File: config.mk
export PLATFORM = ihp-sg13g2
export DESIGN_NAME = hw_indicator_sched
export DESIGN_NICKNAME = d
export VERILOG_FILES = /design/src/rtl/hw_indicator_sched.sv
export SDC_FILE = /design/constraint.sdc
export NUM_CORES = 1
export LEC_CHECK = 0
export ABC_AREA = 1
export BUFFER_PORTS_ARGS = -buffer_cell sg13g2_buf_2
export CAP_MARGIN = 20
export CORE_ASPECT_RATIO = 0.8
export CORE_UTILIZATION = 55
export DETAILED_ROUTE_END_ITERATION = 10
export GPL_TIMING_DRIVEN = 1
export PLACE_DENSITY_LB_ADDON = 0.2
export REMOVE_ABC_BUFFERS = 1
export SLEW_MARGIN = 20
export SYNTH_ARGS = -nofsm -noshare
export SYNTH_HDL_FRONTEND = slang
export SYNTH_SLANG_ARGS = --single-unit
File: constraint.sdc
create_clock -name iCLK -period 2.1 [get_ports iCLK]
set_input_delay 0.21 -clock iCLK [delete_from_list [all_inputs] [get_ports iCLK]]
set_output_delay 0.21 -clock iCLK [all_outputs]
set_load 0.03 [all_outputs]
File: src/rtl/hw_indicator_sched.sv
// ---------------------------------------------------------------------------
// hw_indicator_sched
//
// Lets several hardware status sources share one board LED. When no source
// is requesting, the LED shows a heartbeat that toggles every HB_MS ticks.
// When a source requests, the LED is granted to the lowest requesting index k.
// It then plays a blink code of k+1 pulses (ON_MS lit, OFF_MS dark between
// pulses), followed by a GAP_MS dark gap, before arbitrating again.
//
// Optional feature (macro HW_INDICATOR_PREEMPT_EN):
//   When the macro is defined, a request from an index lower than the current
//   owner aborts the pattern during ON/OFF. The pattern drops straight into
//   the gap and no completion pulse is produced.
//   When the macro is undefined, every granted pattern runs to completion.
//
// Parameters:
//   FREQ, TICK_HZ : clock and timebase rates; FREQ/TICK_HZ must be >= 2
//   NREQ          : number of requesters, 1..8
//   ON_MS, OFF_MS, GAP_MS, HB_MS : phase lengths in ticks, each >= 1
//
// Ports:
//   iCLK    in   clock
//   iRST_n  in   asynchronous active-low reset
//   iREQ    in   [NREQ] level requests (same clock domain), sampled in IDLE
//   oLED    out  registered LED drive, 1 = lit
//   oGRANT  out  [NREQ] one-hot current owner, 0 in IDLE
//   oDONE   out  [NREQ] one-cycle one-hot pulse when a pattern completes
//   oBUSY   out  high whenever the scheduler is not idle
// ---------------------------------------------------------------------------
module hw_indicator_sched #(
  parameter int FREQ    = 125000000,
  parameter int TICK_HZ = 1000,
  parameter int NREQ    = 4,
  parameter int ON_MS   = 200,
  parameter int OFF_MS  = 300,
  parameter int GAP_MS  = 1500,
  parameter int HB_MS   = 500
) (
  input  logic            iCLK,
  input  logic            iRST_n,
  input  logic [NREQ-1:0] iREQ,
  output logic            oLED,
  output logic [NREQ-1:0] oGRANT,
  output logic [NREQ-1:0] oDONE,
  output logic            oBUSY
);

  localparam int TICK_DIV = FREQ / TICK_HZ;
  localparam int IW       = (NREQ > 1) ? $clog2(NREQ) : 1;

  // Terminal values: a phase of X ticks ends on the tick where tick_cnt == X-1.
  localparam logic [31:0] DIV_LAST = 32'(TICK_DIV - 1);
  localparam logic [31:0] ON_LAST  = 32'(ON_MS - 1);
  localparam logic [31:0] OFF_LAST = 32'(OFF_MS - 1);
  localparam logic [31:0] GAP_LAST = 32'(GAP_MS - 1);
  localparam logic [31:0] HB_LAST  = 32'(HB_MS - 1);

  localparam logic [NREQ-1:0] GRANT_ONE = NREQ'(1);

  typedef enum logic [1:0] {
    ST_IDLE = 2'd0,
    ST_ON   = 2'd1,
    ST_OFF  = 2'd2,
    ST_GAP  = 2'd3
  } state_t;

  state_t            state_r;
  logic [31:0]       presc_r;
  logic [31:0]       tick_cnt_r;
  logic [31:0]       blink_r;
  logic              led_r;
  logic [NREQ-1:0]   grant_r;
  logic [NREQ-1:0]   done_r;
  logic              busy_r;

  logic              tick_s;
  logic              req_any_s;
  logic [IW-1:0]     req_idx_s;
  logic              preempt_s;

  // Lowest set request index; index 0 has the highest priority.
  function automatic logic [IW-1:0] lowest_idx(input logic [NREQ-1:0] req);
    logic [IW-1:0] idx;
    idx = '0;
    for (int i = NREQ - 1; i >= 0; i--) begin
      if (req[i]) begin
        idx = IW'(i);
      end
    end
    return idx;
  endfunction

  assign tick_s    = (presc_r == DIV_LAST);
  assign req_any_s = |iREQ;
  assign req_idx_s = lowest_idx(iREQ);

`ifdef HW_INDICATOR_PREEMPT_EN
  // grant_r is one-hot, so grant_r - 1 masks exactly the indices below the owner.
  assign preempt_s = |(iREQ & (grant_r - GRANT_ONE));
`else
  assign preempt_s = 1'b0;
`endif

  // Scheduler FSM with timebase and registered outputs.
  always_ff @(posedge iCLK or negedge iRST_n) begin
    if (!iRST_n) begin
      state_r    <= ST_IDLE;
      presc_r    <= 32'd0;
      tick_cnt_r <= 32'd0;
      blink_r    <= 32'd0;
      led_r      <= 1'b1;
      grant_r    <= '0;
      done_r     <= '0;
      busy_r     <= 1'b0;
    end else begin
      done_r <= '0;

      // Free-running timebase; phase changes below override it with a restart.
      if (tick_s) begin
        presc_r    <= 32'd0;
        tick_cnt_r <= tick_cnt_r + 32'd1;
      end else begin
        presc_r    <= presc_r + 32'd1;
      end

      case (state_r)
        ST_IDLE: begin
          if (req_any_s) begin
            // Arbitration ignores the heartbeat phase entirely.
            state_r    <= ST_ON;
            grant_r    <= GRANT_ONE << req_idx_s;
            blink_r    <= 32'(req_idx_s) + 32'd1;
            led_r      <= 1'b1;
            busy_r     <= 1'b1;
            presc_r    <= 32'd0;
            tick_cnt_r <= 32'd0;
          end else if (tick_s && (tick_cnt_r == HB_LAST)) begin
            led_r      <= ~led_r;
            presc_r    <= 32'd0;
            tick_cnt_r <= 32'd0;
          end else begin
            state_r    <= ST_IDLE;
          end
        end

        ST_ON: begin
          if (preempt_s) begin
            state_r    <= ST_GAP;
            led_r      <= 1'b0;
            grant_r    <= '0;
            presc_r    <= 32'd0;
            tick_cnt_r <= 32'd0;
          end else if (tick_s && (tick_cnt_r == ON_LAST)) begin
            led_r      <= 1'b0;
            presc_r    <= 32'd0;
            tick_cnt_r <= 32'd0;
            if (blink_r == 32'd1) begin
              state_r <= ST_GAP;
            end else begin
              state_r <= ST_OFF;
              blink_r <= blink_r - 32'd1;
            end
          end else begin
            state_r    <= ST_ON;
          end
        end

        ST_OFF: begin
          if (preempt_s) begin
            state_r    <= ST_GAP;
            led_r      <= 1'b0;
            grant_r    <= '0;
            presc_r    <= 32'd0;
            tick_cnt_r <= 32'd0;
          end else if (tick_s && (tick_cnt_r == OFF_LAST)) begin
            state_r    <= ST_ON;
            led_r      <= 1'b1;
            presc_r    <= 32'd0;
            tick_cnt_r <= 32'd0;
          end else begin
            state_r    <= ST_OFF;
          end
        end

        ST_GAP: begin
          if (tick_s && (tick_cnt_r == GAP_LAST)) begin
            // A preempted pattern already cleared grant_r, so it reports no completion.
            state_r    <= ST_IDLE;
            done_r     <= grant_r;
            grant_r    <= '0;
            led_r      <= 1'b1;
            busy_r     <= 1'b0;
            presc_r    <= 32'd0;
            tick_cnt_r <= 32'd0;
          end else begin
            state_r    <= ST_GAP;
          end
        end

        default: begin
          state_r    <= ST_IDLE;
          grant_r    <= '0;
          led_r      <= 1'b1;
          busy_r     <= 1'b0;
          presc_r    <= 32'd0;
          tick_cnt_r <= 32'd0;
        end
      endcase
    end
  end

  assign oLED   = led_r;
  assign oGRANT = grant_r;
  assign oDONE  = done_r;
  assign oBUSY  = busy_r;

endmodule

# Word level (Yosys, flattened, before mapping)
# Cells that the tools add are included.
op_classes:
  add_sub_neg: 4
  eq_ne: 16
  shifts: 1
  n_mux: 43
  bitwise_logic: 2
  n_reduce_logical: 13
ops:
  columns: ["cell", "count"]
  rows:
  - ["$mux W32", 15]
  - ["$pmux W32 S4", 2]
  - ["$add A32 B1 Y32 const B", 2]
  - ["$eq A32 B9 Y1 const B", 2]
  - ["$pmux W32 S2", 1]
  - ["$eq A32 B1 Y1 const B", 1]
  - ["$eq A32 B11 Y1 const B", 1]
  - ["$eq A32 B17 Y1 const B", 1]
  - ["$eq A32 B8 Y1 const B", 1]
  - ["$sub A32 B1 Y32 const B", 1]
  - ["$mux W2", 9]
  - ["$mux W4", 4]
  - ["$ne A2 B2 Y1 const B", 5]
  - ["$mux W1", 8]
  - ["$pmux W2 S4", 1]
  - ["$pmux W4 S2", 1]
  - ["$reduce_and A4 Y1", 2]
  - ["$ne A3 B3 Y1 const B", 2]
  - ["$reduce_and A3 Y1", 2]
  - ["$eq A2 B2 Y1 const B", 2]
  - ["$logic_and A1 B1 Y1", 4]
  - ["$pmux W1 S4", 1]
  - ["$reduce_bool A2 Y1", 2]
  - ["$reduce_or A4 Y1", 1]
  - ["other kinds (7)", 8]
totals:
  reg_bits: 108
  in_bits: 6
  output_inout_bits: 10

# Longest topological paths before layout
# Gate-level depths: netlist of the first run.
logic_depth:
  word_depth: 7
  mapped_depth: 20
  ltp_nobuf: 19

# Worst setup path before layout of the first run
# No wires, ideal clock.
synth_timing:
  path_type: "flip-flop to flip-flop"
  start: "reg presc_r[0]"
  end: "reg presc_r[31]"
  t_arrival_ns: 2.012
  slack_ns: -0.032
  path_stages_with_launch: 16
  path_cell_list: "dfrbpq_1 > nand2_2 > nor3_2 > nand4_1 > nor3_2 > nand4_1 > nor3_2 > nand4_1 > nor3_2 > nand3_1 > nor3_2 > nand3_1 > nor3_2 > nand2_2 > nand2_2 > nor2b_2"
synth_between:
  elab_chain_cells: 5
  word_cells_on_any_way: 13
synth_rtl:
  columns: ["item", "line_no", "rtl"]
  rows:
  - ["start, declared", "68", "logic [31:0] presc_r;"]
  - ["start signal, assigned", "123", "presc_r <= presc_r + 32'd1;"]
  - ["$add A32 B1 Y32 / $eq A32 B17 Y1 (equally long branches)", "123, 93", null]
  - ["$mux W32 / $logic_and A1 B1 Y1 (equally long branches)", "119, 137", null]
  - ["$mux W32", "137", "end else if (tick_s && (tick_cnt_r == HB_LAST)) begin"]
  - ["$mux W32", "128", "if (req_any_s) begin"]
  - ["$pmux W32 S4 (*)", "126", "case (state_r)"]
# Mark *: on every way between the ends. The rest lies on a longest branch, timed or not.
# A chain may end at the register's enable or synchronous reset.

# Worst setup path after layout of the first run
layout_timing:
  start: "reg presc_r[0]"
  end: "reg tick_cnt_r[31]"
layout_between:
  elab_chain_cells: 5
  word_cells_on_any_way: 12
layout_rtl:
  columns: ["item", "line_no", "rtl"]
  rows:
  - ["$eq A32 B17 Y1 (*)", "93", "assign tick_s = (presc_r == DIV_LAST);"]
  - ["$mux W32 / $logic_and A1 B1 Y1 (equally long branches)", "119, 137", null]
  - ["$mux W32", "137", null]
  - ["$mux W32", "128", null]
  - ["$pmux W32 S4 (*)", "126", null]
  - ["end signal, assigned", "121", "tick_cnt_r <= tick_cnt_r + 32'd1;"]
  - ["end, declared", "69", "logic [31:0] tick_cnt_r;"]
# Marked as above.

==> flow_summary.ini, run 1 <==
[timing]
grt_setup_unrepaired = true
finalSetupViolCount = 44
drv_slew = 0
fin_crit_ps = 2200
relSlewSlack = 0.893
tightest_slew_ps = 267
hold_viol = 0
max_freq_ghz = 0.454
setup_ws_ps = -101
drv_fanout = 1
period_share = 1.05
fin_skew_ps = 9.60

[drt]
antenna_left = 0
finalWirelength_mm = 21.9
drc = 0
via_count = 5821
viasPerCell = 6.36
initialDrtViolationCount = 453
wl_per_cell_um = 24.0
dr.pass1.iters = 7

[floorplanning]
core-area_um2 = 17700
rows = 31
start_util = 0.573
die_y_um = 156
ioPinCount = 16
dieArea_um2 = 29200
taps = 0
die_w_um = 187

[final_layout]
syn2layout_area_growth_pct = 33.1
nFillCells = 669
diodes = 0
final_nets = 919
drive_gt1_frac = 0.230

[logic_synthesis]
syn_inst = 702
synth_flop_cell = dfrbpq_1
yosysSeqAreaShare = 0.521
synth.avg_cell_area_um2 = 14.5
synth_seq_cells = 108
synth_top_area_cell = dfrbpq_1
ys_warn_count = 1
ys_top_cells_by_area = dfrbpq_1 (52%), nor2_1 (8.5%), nor3_1 (6.8%), inv_1 (6.4%), nand2_1 (5.2%)
synth_cell_types = 28
synth_common_cells = inv_1 (119), nor2_1 (119), dfrbpq_1 (108)
synth_top_area_frac = 0.521
mappedNetlistArea_um2 = 10100

[placed_design]
gp_congestion = 0.442
dp_slack_ps = -118
port_buffers = 15
dp_hpwl_mm = 14.2

[critical_path]
worstSetupStartpointType = flop
crit_required_ps = 2290
max_stage_delay_ps = 190
crit_family = simple AND/OR/NAND/NOR gates
cp_data_arrival_time_ps = 2390
crit_path_cell_trace = nand2_2 > nor2_2 > nand4_1 > buf_2 > nor4_2 > nand4_1 > nor2_2 > nand4_1 > nor3_2 > nand2_2 > nor2b_2 > nand3_1 > nor2_2 > nand2_2 > nor2b_2 > buf_1 > nand3_1 > nand2_1 > nor2_1
path_max_fanout = 3
crit_type = flop to flop
crit_path_end_kind = flop
cpMaxStageDelayCell = dfrbpq_1
crit_buf_inv = 2

[clock_network]
ctsHoldBuffers = 0
clockBufferDepth = 2
cts_buffers = 17
cts_tree = done
clkSlewWorstSetupHoldPaths_ps = 30
clkSinkCount = 108
clk_root_buffer_cell = buf_8
clock_latency_ps = 300
htreeDepth = 4

[job]
cap_viol_max_count = 0

[grt]
grt_max_degree = 17
grt_pass1_wl_mm = 32.8
grt_overflow = 0
antenna_found_initial = 0
grt_pass1_vias = 5490
track_usage = 0.0952

[power_and_ir_drop]
p_leak_nw = 384
fin_total_pwr_mw = 4.47
irDropWorstVdd_mv = 6.46
p_per_area_nw_per_um2 = 331

[status]
violations = fanout limit, setup timing
outcome = complete, but fails checks

[hold_path]
min_path_type = primary input to flop
==> flip-flops by register name, indices dropped and copies added, names as in the netlist <==
register and count:
blink_r 32, oBUSY 1, oDONE 4, oGRANT 4
oLED 1, presc_r 32, state_r 2, tick_cnt_r 32
==> stage by stage <==
step                 util  setup TNS (ps)  hold WS (ps)  std cells  area (µm²)
global placement    0.629            -161           289        824       11100
CTS                 0.699            -431          99.9        897       12400
detailed placement  0.629            -735           289        824       11100
floorplan               -          -60960           259        688       10000
finish              0.762           -1260           114        915       13500
global route        0.762          -13120           103        915       13500
==> where the power goes <==
| part | internal, mW | total (mW) | switching, mW |
|---|---|---|---|
| Combinational | 0.0122 | 0.0513 | 0.0390 |
| Clock | 1.15 | 1.73 | 0.586 |
| Sequential | 2.69 | 2.69 | 0.000810 |
| Total | 3.85 | 4.47 | 0.626 |
==> layout make-up <==
type / count / area (µm²) / share of cell area
Sequential cell: 108 / 5300 / 0.393
Multi-Input combinational cell: 461 / 4580 / 0.339
Timing Repair Buffer: 206 / 2150 / 0.159
Clock buffer: 17 / 749 / 0.0555
Inverter: 119 / 702 / 0.0520
Clock inverter: 4 / 21.8 / 0.00161
==> tightest hold or removal path, stage by stage <==
cell and delay (ps):
buf_2 70, nand4_1 50, o21ai_1 40
==> metal layers <==
| metal | global-route usage | wire length, µm | vias up |
|---|---|---|---|
| Metal5 | 0 | 81 | - |
| Metal4 | 0.00215 | 1500 | 15 |
| Metal3 | 0.157 | 9220 | 271 |
| Metal2 | 0.229 | 11100 | 2706 |
| Metal1 | - | - | 2829 |
==> logic make-up (layout without fill, tap and decap cells) <==
kind of cell           Yosys count  in the layout  synth area share
AND/OR/NAND/NOR                379            379             0.323
buffers and inverters          133            346            0.0739
flip-flops                     108            108             0.521
AO/OA/AOI/OAI                   75             75            0.0712
XOR/XNOR                         6              6           0.00858
multiplexers                     1              1           0.00179
==> placed cells by master (no fill, tap or decap), types with 5 or more instances in the layout <==
cell / n
dfrbpq_1: 102
a22oi_1: 5
nor3_1: 37
nor4_1: 15
o21ai_1: 35
dfrbpq_2: 6
nor3_2: 46
nand2_2: 18
nor2b_1: 10
nand3b_1: 5
a21oi_2: 6
buf_2: 38
buf_8: 12
buf_16: 26
a21o_1: 6
nor2_2: 25
nor2_1: 97
inv_1: 101
a21oi_1: 21
nand3_1: 26
buf_1: 144
nand4_1: 23
nor2b_2: 5
nand2b_1: 5
inv_2: 18
nand2_1: 58
==> worst paths after layout <==
path	from	end	slack, ps	cells past startpoint
worst max register to register	presc_r[0]$_DFF_PN0_	tick_cnt_r[31]$_DFF_PN0_	-100	19
min in group asynchronous	iRST_n	blink_r[21]$_DFFE_PN0P_	280	2
max in group asynchronous	iRST_n	presc_r[31]$_DFF_PN0_	1280	4
worst min register to register	blink_r[5]$_DFFE_PN0P_	blink_r[5]$_DFFE_PN0P_	290	2
worst max-delay path	presc_r[0]$_DFF_PN0_	tick_cnt_r[31]$_DFF_PN0_	-100	19
worst min-delay path	iREQ[2]	oGRANT[2]$_DFFE_PN0P_	110	3
==> repair_timing <==
action,4_1_cts,5_1_grt
gates resized for setup,23,157
pin swaps,19,52
endpoints found under the hold margin,0,0
setup buffers,52,43
gates cloned,0,0
endpoints found under the setup margin,25,103
No activity file was read; power rests on OpenSTA's default activity.
==> inputs of run 2 (changes only) <==
==> constraint.sdc (replaced) <==
create_clock -name iCLK -period 2.1 [get_ports iCLK]
set_input_delay 0.42 -clock iCLK [delete_from_list [all_inputs] [get_ports iCLK]]
set_output_delay 0.42 -clock iCLK [all_outputs]
set_load 0.03 [all_outputs]
==> flow_summary.ini, run 2 (synthesis results as in run 1) <==
[clock_network]
clock_latency_ps = 300
cts_tree = done
clkSlewWorstSetupHoldPaths_ps = 30
ctsHoldBuffers = 0
clockBufferDepth = 2
clk_root_buffer_cell = buf_8
htreeDepth = 4
clkSinkCount = 108
cts_buffers = 17

[power_and_ir_drop]
seq_power_share = 0.600
irDropWorstVdd_mv = 4.71
p_comb_frac = 0.011
p_leak_nw = 367
swShare = 0.142
fin_total_pwr_mw = 4.48
p_per_area_nw_per_um2 = 324
intPower_mw = 3.85
p_clk_frac = 0.389
switching_power_uw = 636

[floorplanning]
dieArea_um2 = 29200
rows = 31
taps = 0
die_y_um = 156
core-area_um2 = 17700
die_w_um = 187
start_util = 0.573
ioPinCount = 16

[final_layout]
fin_area_um2 = 13800
final_cell_mix = buf_1 (138), inv_1 (113), nor2_1 (105)
final_cells = 914
diodes = 0
final_nets = 918
largestRegisters = blink_r: 32 flops, presc_r: 32 flops, tick_cnt_r: 32 flops
mostFrequentLayoutCell = buf_1
nFillCells = 684
syn2layout_area_growth_pct = 36.2
drive_gt1_frac = 0.226

[drt]
drc = 0
via_count = 5772
finalWirelength_mm = 22.9
wl_per_cell_um = 25.1
initialDrtViolationCount = 463
viasPerCell = 6.32
dr.pass1.iters = 5
antenna_left = 0

[timing]
period_share = 1.12
setup_ws_ps = -248
drv_fanout = 1
fin_skew_ps = 5.99
hold_viol = 0
fin_crit_ps = 2350
grt_setup_unrepaired = true
finalSetupViolCount = 75
drv_slew = 0
relSlewSlack = 0.855
worst_hold_slack_ps = 300
max_freq_ghz = 0.426
tightest_slew_ps = 365

[grt]
grt_max_degree = 17
antenna_found_initial = 0
grt_pass1_vias = 5313
grt_pass1_wl_mm = 31.4
grt_overflow = 0
track_usage = 0.0921

[placed_design]
dp.cells = 827
port_buffers = 15
dp_hpwl_mm = 14.2
placed_area_um2 = 11100
dp_slack_ps = -149
gp_congestion = 0.453

[status]
outcome = complete, but fails checks
violations = fanout limit, setup timing

[hold_path]
min_path_type = flop to flop
hold_depth = 2

[critical_path]
path_max_fanout = 3
cp_data_arrival_time_ps = 2530
worstSetupStartpointType = flop
crit_required_ps = 2280
r2r_cells = 19
crit_path_end_kind = flop
crit_type = flop to flop

[job]
cap_viol_max_count = 0
==> run 2: timing repair <==
item                       in CTS  in global routing
setup endpoints to repair      39                 95
pin swaps                      17                 35
resized for setup              17                188
hold endpoints to repair        0                  0
setup buffers                  41                 48
==> run 2: path summary, 6_finish.rpt <==
check                                  startpoint                       end  slack, ps
hold / removal             blink_r[5]$_DFFE_PN0P_    blink_r[5]$_DFFE_PN0P_        300
min in group asynchronous                  iRST_n   tick_cnt_r[8]$_DFF_PN0_        520
setup reg to reg             presc_r[0]$_DFF_PN0_   blink_r[12]$_DFFE_PN0P_       -250
setup / recovery             presc_r[0]$_DFF_PN0_   blink_r[12]$_DFFE_PN0P_       -250
max in group asynchronous                  iRST_n  tick_cnt_r[20]$_DFF_PN0_       1050
hold reg to reg            blink_r[5]$_DFFE_PN0P_    blink_r[5]$_DFFE_PN0P_        300
==> run 2: layer usage <==
layer / track usage / up-vias / share of wire / routed length, µm
Metal1: - / 2818 / - / -
Metal2: 0.224 / 2714 / 0.53 / 12200
Metal3: 0.151 / 238 / 0.41 / 9410
Metal4: 0.000613 / 2 / 0.058 / 1330
Metal5: 0 / - / 0.0014 / 33
==> run 2: metrics by stage <==
| stage | utilization | setup TNS, ps |
|---|---|---|
| final | 0.780 | -7140 |
| after global routing | 0.780 | -22780 |
| after CTS | 0.690 | -534 |
| after detailed placement | 0.629 | -964 |
| after global placement | 0.629 | -99.1 |
| after floorplan | - | -60960 |
==> run 2: power by group through the flow <==
stage | logic (mW) | clock network [mW] | registers [mW]
finish | 0.0510 | 1.74 | 2.69
global route | 0.0563 | 1.84 | 2.69
CTS | 0.0511 | 1.75 | 2.69
detailed placement | 0.0509 | 0 | 2.71
global placement | 0.0492 | 0 | 2.71
floorplan | 0.00564 | 0 | 2.72
==> run 2: layout make-up <==
cell class | count | area (µm²) | area share
Clock inverter | 4 | 21.8 | 0.00158
Clock buffer | 17 | 749 | 0.0542
Inverter | 119 | 691 | 0.0500
Multi-Input combinational cell | 461 | 4660 | 0.337
Timing Repair Buffer | 205 | 2390 | 0.173
Sequential cell | 108 | 5300 | 0.384
==> run 2: critical path: stages, from the launching register on <==
cell and delay (ps):
dfrbpq_2 190, nand2_2 80, nor2_2 80, nand4_1 130
buf_2 130, nor4_2 160, buf_1 110, buf_2 80
inv_2 40, nor4_2 120, nand2b_1 120, and2_1 110
nand2_2 70, nor3_2 110, nand3b_1 140, buf_2 130
nor2_2 80, nand3_1 140, o21ai_1 150, a21oi_2 50
==> inputs of run 3 (changes only) <==
--- a/config.mk
+++ b/config.mk
@@ -6,14 +6,13 @@
 export NUM_CORES = 1
 export LEC_CHECK = 0
 export ABC_AREA = 1
-export BUFFER_PORTS_ARGS = -buffer_cell sg13g2_buf_2
 export CAP_MARGIN = 20
 export CORE_ASPECT_RATIO = 0.8
 export CORE_UTILIZATION = 55
 export DETAILED_ROUTE_END_ITERATION = 10
+export DONT_BUFFER_PORTS = 1
 export GPL_TIMING_DRIVEN = 1
 export PLACE_DENSITY_LB_ADDON = 0.2
-export REMOVE_ABC_BUFFERS = 1
 export SLEW_MARGIN = 20
 export SYNTH_ARGS = -nofsm -noshare
 export SYNTH_HDL_FRONTEND = slang
==> flow_summary.ini, run 3 (synthesis results as in run 1) <==
[status]
outcome = complete, but fails checks
violations = fanout limit, setup timing

[floorplanning]
taps = 0
dieArea_um2 = 29200
core-area_um2 = 17700
rows = 31
ioPinCount = 16
die_y_um = 156
start_util = 0.573
die_w_um = 187

[final_layout]
largestRegisters = blink_r: 32 flops, presc_r: 32 flops, tick_cnt_r: 32 flops
multi_input_area_um2 = 4470
diodes = 0
final_cell_mix = buf_1 (171), inv_1 (108), dfrbpq_1 (106)
syn2layout_area_growth_pct = 29.7
nFillCells = 726
final-seq-area_um2 = 5290
fin_area_um2 = 13200
final_cells = 915
final_nets = 919
mostFrequentLayoutCell = buf_1
drive_gt1_frac = 0.168

[clock_network]
htreeDepth = 4
cts_buffers = 17
cts_tree = done
clk_root_buffer_cell = buf_8
clock_latency_ps = 300
clkSlewWorstSetupHoldPaths_ps = 30
ctsHoldBuffers = 0
clockBufferDepth = 2
clkSinkCount = 108

[power_and_ir_drop]
p_per_area_nw_per_um2 = 337
p_leak_nw = 387
irDropWorstVdd_mv = 4.78

[timing]
setup_ws_ps = -273
tightest_slew_ps = 315
period_share = 1.13
grt_setup_unrepaired = true
worst_hold_slack_ps = 229
drv_slew = 0
finalSetupViolCount = 86
fin_crit_ps = 2370
drv_fanout = 1
relSlewSlack = 0.874
hold_viol = 0
fin_skew_ps = 8.53
max_freq_ghz = 0.421

[logic_synthesis]
syn_nets = 708

[placed_design]
dp_hpwl_mm = 12.9
dp.cells = 783
placed_area_um2 = 10800
port_buffers = 0
gp_congestion = 0.438

[drt]
wl_per_cell_um = 23.8
drc = 0
finalWirelength_mm = 21.7
antenna_left = 0
via_count = 5839
viasPerCell = 6.38
dr.pass1.iters = 5
initialDrtViolationCount = 403

[grt]
grt_max_degree = 109
grt_pass1_vias = 5478
grt_overflow = 0
grt_pass1_wl_mm = 32.1
antenna_found_initial = 0
track_usage = 0.0929

[critical_path]
crit_type = flop to flop
crit_path_end_kind = flop
cp-startpoint = presc_r[1]$_DFF_PN0_
worstSetupStartpointType = flop
cp_data_arrival_time_ps = 2540
worstReg2RegStart = presc_r[1]$_DFF_PN0_
crit_required_ps = 2270
path_max_fanout = 3

[job]
cap_viol_max_count = 0

[hold_path]
min_path_type = primary input to async pin
## run 3: cell types whose count changed in the layout (fill, tap and decap cells not counted), sizes merged
cell / change
buf: +1
## run 3: final cells by class
cell class | instances | area share
repair buffers | 206 | 0.146
clock buffers | 17 | 0.0570
inverters | 119 | 0.0530
clock inverters | 4 | 0.00165
flip-flops and latches | 108 | 0.402
multi-input cells | 461 | 0.340
## run 3: final timing paths
| path | to | slack, ps | cells past startpoint |
|---|---|---|---|
| max in group asynchronous | presc_r[12]$_DFF_PN0_ | 1800 | 0 |
| worst max register to register | blink_r[12]$_DFFE_PN0P_ | -270 | 19 |
| worst min-delay path | blink_r[26]$_DFFE_PN0P_ | 230 | 0 |
| min in group iCLK | oGRANT[2]$_DFFE_PN0P_ | 240 | 2 |
| worst max-delay path | blink_r[12]$_DFFE_PN0P_ | -270 | 19 |
| worst min register to register | blink_r[5]$_DFFE_PN0P_ | 310 | 2 |
## run 3: repair_timing
item / CTS / global route
pin swaps: 4 / 32
setup endpoints to repair: 39 / 89
setup buffers: 75 / 64
resized for setup: 18 / 116
## run 3: layer usage
metal | track usage | vias up | wire length, µm
Metal1 | - | 2814 | -
Metal2 | 0.225 | 2723 | 10800
Metal3 | 0.147 | 302 | 9160
Metal4 | 0.00828 | 0 | 1820
Metal5 | 0 | - | 0
## run 3: per-stage QoR
stage / worst slack (ps) / total power, mW / util / setup TNS (ps)
after floorplan: -32.0 / 2.72 / - / -32.0
after global placement: -63.7 / 2.72 / 0.611 / -138
after detailed placement: -113 / 2.72 / 0.611 / -764
after CTS: -19.2 / 4.45 / 0.691 / -32.9
after global routing: -447 / 4.52 / 0.743 / -25830
final: -273 / 4.44 / 0.743 / -12380
## run 3: power breakdown
| part | switching (mW) | internal, mW |
|---|---|---|
| Sequential | 0.00383 | 2.69 |
| Clock | 0.590 | 1.15 |
| Combinational | 0.00438 | 0.00250 |
## run 3: critical path, stage by stage (launching register included)
cell and delay (ps):
dfrbpq_2 190, nand2_2 70, buf_1 90, nor2_2 70, nand4_1 200, nor4_2 230
buf_1 130, buf_2 90, inv_4 30, nor4_2 130, nand2b_1 120, and2_1 110
nand2_2 70, nor3_2 110, nand3b_1 130, buf_2 110, nor2_2 80, nand3_1 120
buf_1 100, a21oi_1 70
